--- config.mk ---
export PLATFORM = ihp-sg13g2
export DESIGN_NAME = hilo_muldiv_unit
export DESIGN_NICKNAME = d
export VERILOG_FILES = /design/src/rtl/hilo_muldiv_unit_pkg.sv /design/src/rtl/hilo_muldiv_unit_div_iter_core.sv /design/src/rtl/hilo_muldiv_unit.sv
export SDC_FILE = /design/constraint.sdc
export NUM_CORES = 2
export LEC_CHECK = 0
export BUFFER_PORTS_ARGS = -buffer_cell sg13g2_buf_2
export CORE_ASPECT_RATIO = 1.2
export CORE_MARGIN = 24
export CORE_UTILIZATION = 60
export CTS_BUF_LIST = sg13g2_buf_4
export DETAILED_ROUTE_END_ITERATION = 7
export PLACE_DENSITY_LB_ADDON = 0.05
export SYNTH_ARGS = -nofsm -noshare
export SYNTH_HDL_FRONTEND = slang
export SYNTH_SLANG_ARGS = --single-unit
--- constraint.sdc ---
create_clock -name Clk -period 11.3 [get_ports Clk]
set_input_delay 2.26 -clock Clk [delete_from_list [all_inputs] [get_ports Clk]]
set_output_delay 2.26 -clock Clk [all_outputs]
set_load 0.01 [all_outputs]
--- src/rtl/hilo_muldiv_unit_pkg.sv ---
// hilo_muldiv_unit_pkg: op codes, FSM states and the wide-product helper for the HI/LO muldiv unit.
package hilo_muldiv_unit_pkg;

   localparam int MAX_W = 64;

   localparam logic [3:0] OP_MULT  = 4'd0;
   localparam logic [3:0] OP_MULTU = 4'd1;
   localparam logic [3:0] OP_MADD  = 4'd2;
   localparam logic [3:0] OP_MADDU = 4'd3;
   localparam logic [3:0] OP_MSUB  = 4'd4;
   localparam logic [3:0] OP_MSUBU = 4'd5;
   localparam logic [3:0] OP_DIV   = 4'd6;
   localparam logic [3:0] OP_DIVU  = 4'd7;
   localparam logic [3:0] OP_MTHI  = 4'd8;
   localparam logic [3:0] OP_MTLO  = 4'd9;

   typedef enum logic [1:0] {ST_IDLE, ST_DIV, ST_FIX} state_t;

   // Widen a w-bit operand to 2*MAX_W bits, sign- or zero-extending from bit w-1.
   function automatic logic [2*MAX_W-1:0] extend(input logic [MAX_W-1:0] a, input int w, input logic sgn);
      logic [2*MAX_W-1:0] t;
      t = {{MAX_W{1'b0}}, a} << (2*MAX_W - w);
      return sgn ? $unsigned($signed(t) >>> (2*MAX_W - w)) : t >> (2*MAX_W - w);
   endfunction

   // Low 2*w bits of the result are the exact signed/unsigned product of two w-bit operands.
   function automatic logic [2*MAX_W-1:0] wide_product(input logic [MAX_W-1:0] a, input logic [MAX_W-1:0] b,
                                                      input int w, input logic sgn);
      return extend(a, w, sgn) * extend(b, w, sgn);
   endfunction

endpackage

--- src/rtl/hilo_muldiv_unit_div_iter_core.sv ---
// div_iter_core: unsigned restoring divider, one quotient bit per enabled cycle.
module div_iter_core #(
   parameter int WIDTH = 32
) (
   input  logic             clk,
   input  logic             rst_n,
   input  logic             load,
   input  logic             step,
   input  logic [WIDTH-1:0] dividend,
   input  logic [WIDTH-1:0] divisor,
   output logic [WIDTH-1:0] quotient,
   output logic [WIDTH-1:0] remainder,
   output logic             last
);

   localparam int CW = $clog2(WIDTH) + 1;

   logic [CW-1:0]    count;
   logic [WIDTH-1:0] dvs;
   logic [WIDTH:0]   shifted;
   logic             ge;

   // The dividend lives in the quotient register and is shifted out MSB-first as quotient bits shift in.
   always_comb begin
      shifted = {remainder, quotient[WIDTH-1]};
      ge      = shifted >= {1'b0, dvs};
      last    = count == CW'(WIDTH - 1);
   end

   always_ff @(posedge clk) begin
      if (!rst_n) begin
         count     <= '0;
         dvs       <= '0;
         quotient  <= '0;
         remainder <= '0;
      end else if (load) begin
         count     <= '0;
         dvs       <= divisor;
         quotient  <= dividend;
         remainder <= '0;
      end else if (step) begin
         count     <= count + CW'(1);
         quotient  <= {quotient[WIDTH-2:0], ge};
         remainder <= ge ? WIDTH'(shifted - {1'b0, dvs}) : shifted[WIDTH-1:0];
      end
   end

endmodule

--- src/rtl/hilo_muldiv_unit.sv ---
// hilo_muldiv_unit: EX-stage multiply/accumulate and iterative divide with an owned HI/LO register pair.
module hilo_muldiv_unit
   import hilo_muldiv_unit_pkg::*;
#(
   parameter int WIDTH = 32
) (
   input  logic             Clk,
   input  logic             Rst,
   input  logic             Start,
   input  logic [3:0]       Op,
   input  logic [WIDTH-1:0] OperandA,
   input  logic [WIDTH-1:0] OperandB,
   input  logic             Flush,
   output logic             Busy,
   output logic             Done,
   output logic [WIDTH-1:0] HiOut,
   output logic [WIDTH-1:0] LoOut
);

   localparam int W2 = 2 * WIDTH;

   state_t           state;
   logic [WIDTH-1:0] hi, lo, a_hold, a_mag, b_mag, quo, rem;
   logic [W2-1:0]    hilo, prod, acc_res;
   logic             is_div, is_signed, op_ok, go, last, neg_q, neg_r, dz;

   always_comb begin
      is_div    = Op == OP_DIV || Op == OP_DIVU;
      is_signed = Op == OP_MULT || Op == OP_MADD || Op == OP_MSUB || Op == OP_DIV;
      op_ok     = Op <= OP_MTLO;
      go        = Start && !Flush && state == ST_IDLE;
      a_mag     = (is_signed && OperandA[WIDTH-1]) ? -OperandA : OperandA;
      b_mag     = (is_signed && OperandB[WIDTH-1]) ? -OperandB : OperandB;
      prod      = W2'(wide_product(MAX_W'(OperandA), MAX_W'(OperandB), WIDTH, is_signed));
      hilo      = {hi, lo};
      acc_res   = (Op == OP_MULT || Op == OP_MULTU) ? prod :
                  (Op == OP_MADD || Op == OP_MADDU) ? hilo + prod :
                  (Op == OP_MSUB || Op == OP_MSUBU) ? hilo - prod :
                  (Op == OP_MTHI) ? {OperandA, lo} : {hi, OperandA};
   end

   div_iter_core #(.WIDTH(WIDTH)) u_core (
      .clk       (Clk),
      .rst_n     (Rst),
      .load      (go && is_div),
      .step      (state == ST_DIV && !Flush),
      .dividend  (a_mag),
      .divisor   (b_mag),
      .quotient  (quo),
      .remainder (rem),
      .last      (last)
   );

   always_ff @(posedge Clk) begin
      if (!Rst) begin
         state  <= ST_IDLE;
         hi     <= '0;
         lo     <= '0;
         Done   <= 1'b0;
         a_hold <= '0;
         neg_q  <= 1'b0;
         neg_r  <= 1'b0;
         dz     <= 1'b0;
      end else begin
         Done <= 1'b0;
         if (go && is_div) begin
            state  <= ST_DIV;
            a_hold <= OperandA;
            dz     <= OperandB == '0;
            neg_q  <= is_signed && (OperandA[WIDTH-1] ^ OperandB[WIDTH-1]);
            neg_r  <= is_signed && OperandA[WIDTH-1];
         end else if (go && op_ok) begin
            {hi, lo} <= acc_res;
            Done     <= 1'b1;
         end else if (state == ST_DIV) begin
            state <= Flush ? ST_IDLE : last ? ST_FIX : ST_DIV;
         end else if (state == ST_FIX) begin
            state <= ST_IDLE;
            // Divide by zero keeps the dividend in HI; the sign fix-up is bypassed.
            if (!Flush) begin
               hi   <= dz ? a_hold : neg_r ? -rem : rem;
               lo   <= dz ? '1 : neg_q ? -quo : quo;
               Done <= 1'b1;
            end
         end
      end
   end

   assign Busy  = state != ST_IDLE;
   assign HiOut = hi;
   assign LoOut = lo;

endmodule

==> results.tsv <==
stage	metric	value	unit
run_status	outcome	completed	
drt	WL Metal3	172000	µm
logic_synthesis	Synth top cells by count	xnor2_1, nand2_1, o21ai_1, buf_1, nor2_1	
worst_setup_path	CP max stage delay	240	ps
global_route	number of global-route vias before repair	90500	
floorplan	Ports	138	
logic_synthesis	Synth Instances	15000	
cells_and_area	Layout Cells excl Fill	15800	
logic_synthesis	synth unique cells	39	
placed_design	Inst Count DP	15500	
worst_setup_path	cell repeated most along the worst path	buf_1	
timing	Tmin final	10880	ps
cts	root buffer cell	buf_4	
drt	DRC violations left	0	
logic_synthesis	Primary FF master, synth	dfrbpq_1	
placed_design	# port buffers	137	
cts	htree depth	3	
floorplan	Starting Density	0.604	
worst_hold_path	Hold Path Stages	2	
drt	wire per inst	27.7	µm
floorplan	row cnt	148	
worst_setup_path	reg2reg path depth	61	
floorplan	core box area	262000	µm²
worst_setup_path	WP data arrival	11190	ps
timing	Final Hold Viols	0	
worst_setup_path	critical path depth	85	
cts	clock latency on the worst-skew pair	430	ps
timing	max-fanout violation count	0	
worst_setup_path	WP buf/inv	35	
job	maxcap violations	0	
cts	clk sinks	204	
cells_and_area	fin nets	15800	
logic_synthesis	cell area after synthesis	158000	µm²
logic_synthesis	average instance area after synthesis	10.5	µm²
cts	Inserted Clock Buffers	49	
global_route	largest net degree at the start of global routing	9	
floorplan	Die Ht	610	µm
drt	DR vias/cell	6.48	
drt	DRT iter0 DRCs	9059	
placed_design	GPL Wtd Cong	0.576	
cts	TritonCTS clock tree	built	
timing	total negative slack	0	ps
timing	Slew Viols, Final	0	
placed_design	post-placement cell area	160000	µm²
placed_design	HPWL after DPL	380000	µm
timing	post-route worst setup slack	418	ps
drt	Routed Antenna Nets	0	
timing	clock skew	37.2	ps
drt	Metal4 routed WL	55000	µm
timing	endpoints failing setup	0	
timing	FMAX	0.0919	GHz
floorplan	die width	516	µm
logic_synthesis	post-synth top area share	0.226	
worst_setup_path	Critical Path Source Type	input port	
cells_and_area	final instance area	164000	µm²
drt	DR pass1 iterations	5	
global_route	global-route wire length before repair	637000	µm
global_route	initial antenna violation count	4	
worst_setup_path	CP required	11610	ps
timing	Slew HR	0.738	
worst_setup_path	WS Path Type	in2reg	
floorplan	Tapcells	0	
global_route	total gr overflow	0	
cts	Longest Clk Path Bufs	3	
worst_setup_path	crit end category	flop	
logic_synthesis	FF+latch count, synth	204	
placed_design	DP Worst Slack	-201	ps
logic_synthesis	most frequent cell after synthesis	xnor2_1	
cts	clock-pin slew on the worst setup and hold paths	50	ps
cells_and_area	share of post-route cells with drive strength above 1	0.0444	
drt	Routed Wire Length	438000	µm
cells_and_area	Fill cells	15600	
timing	Slew @ Worst Pin	656	ps
worst_setup_path	Crit-path slowest cell	a221oi_1	
logic_synthesis	post-synthesis sequential area ratio	0.0633	
timing	Tcrit/Tclk final	0.963	
logic_synthesis	top cells by area, synth	xnor2_1, nand2_1, o21ai_1	
worst_hold_path	Worst Hold Class	reg2reg	
logic_synthesis	area leader, netlist	xnor2_1	
cells_and_area	Layout area overhead	3.91	%
drt	Routed Metal2 length	210000	µm
global_route	Global Route Usage Sum	0.170	
floorplan	Die ar.	315000	µm²
drt	DR vias	102000	
logic_synthesis	Synth Warn #	1	
cells_and_area	Antenna diodes	0	
worst_setup_path	crit-path max FO	8	
worst_setup_path	Largest delay share family, worst path	compound AO/OA/AOI/OAI gates	
[worst min-delay path, stage by stage, from the launching register on]
cell and delay [ps]:
dfrbpq_1 190, nand2_1 30, a21oi_1 50
[what timing repair did]
item	CTS	global route
setup buffers	0	241
resized for setup	0	237
hold buffers	0	0
setup endpoints to repair	0	10
[metrics by stage]
stage                      util  hold WS, ps
after floorplan               -          273
after global placement    0.613          286
after detailed placement  0.613          290
after CTS                 0.616          302
after global routing      0.627          321
final                     0.627          305
[flip-flops by register name (all words and copies together), names as in the netlist]
signal            count
HiOut                32
dz                    1
u_core.quotient      32
u_core.count          6
LoOut                32
neg_q                 1
a_hold               32
state                 2
neg_r                 1
u_core.dvs           32
Done                  1
u_core.remainder     32
[per-layer routing]
layer / track usage / share of wire / vias up
Metal5: 0.000901 / 0.0035 / -
Metal2: 0.428 / 0.48 / 46500
Metal3: 0.244 / 0.39 / 5812
Metal1: - / - / 50000
Metal4: 0.0274 / 0.13 / 127
[area by class of cell]
| cell class | instances | area (µm²) | area share |
|---|---|---|---|
| Tie cell | 204 | 1480 | 0.00902 |
| Clock buffer | 49 | 711 | 0.00433 |
| Sequential cell | 204 | 9990 | 0.0609 |
| Inverter | 453 | 2470 | 0.0150 |
| Multi-Input combinational cell | 12500 | 130000 | 0.793 |
| Timing Repair Buffer | 2324 | 19100 | 0.116 |
| Clock inverter | 28 | 181 | 0.00111 |
[worst paths after layout]
path	from	endpoint	slack, ps
setup / recovery	OperandB[5]	HiOut[20]	420
setup reg to reg	LoOut[0]	HiOut[31]	2960
hold reg to reg	a_hold[7]	a_hold[7]	300
hold / removal	a_hold[7]	a_hold[7]	300
[logic make-up (layout without fill, tap and decap cells)]
| family | after synthesis | in the layout | synth area share |
|---|---|---|---|
| buffers and inverters | 2272 | 2854 | 0.116 |
| xor gates and xnor gates | 3238 | 3238 | 0.297 |
| other | 1 | 204 | 0.0000459 |
| and+or+nand+nor | 5759 | 5759 | 0.298 |
| AOI/OAI and AO/OA | 3471 | 3471 | 0.218 |
| muxes | 67 | 67 | 0.00769 |
| DFF | 204 | 204 | 0.0633 |
[layout by cell type (no fill, tap or decap), types with 5 or more instances in the layout]
master	netlist	routed
a21o_1	335	332
a21oi_1	1097	1058
a21oi_2	12	51
a221oi_1	189	189
a22oi_1	328	328
and2_1	353	351
and3_1	76	73
and3_2	2	5
and4_1	35	32
buf_1	1374	1820
buf_2	232	391
buf_4	150	85
buf_8	58	76
dfrbpq_1	204	204
inv_1	452	470
inv_2	1	8
mux2_1	67	66
nand2_1	2311	2301
nand2_2	1	11
nand2b_1	289	288
nand3_1	233	233
nand3b_1	36	36
nand4_1	180	180
nor2_1	1305	1290
nor2_2	5	20
nor2b_1	252	250
nor3_1	242	229
nor3_2	7	20
nor4_1	38	27
nor4_2	4	15
o21ai_1	1510	1510
or2_1	319	319
or3_1	54	52
or4_1	16	16
tiehi	1	204
xnor2_1	2458	2458
xor2_1	780	780
Power is not shown: default switching activity piles up to over one toggle a cycle in this logic, so the estimate is an artifact.
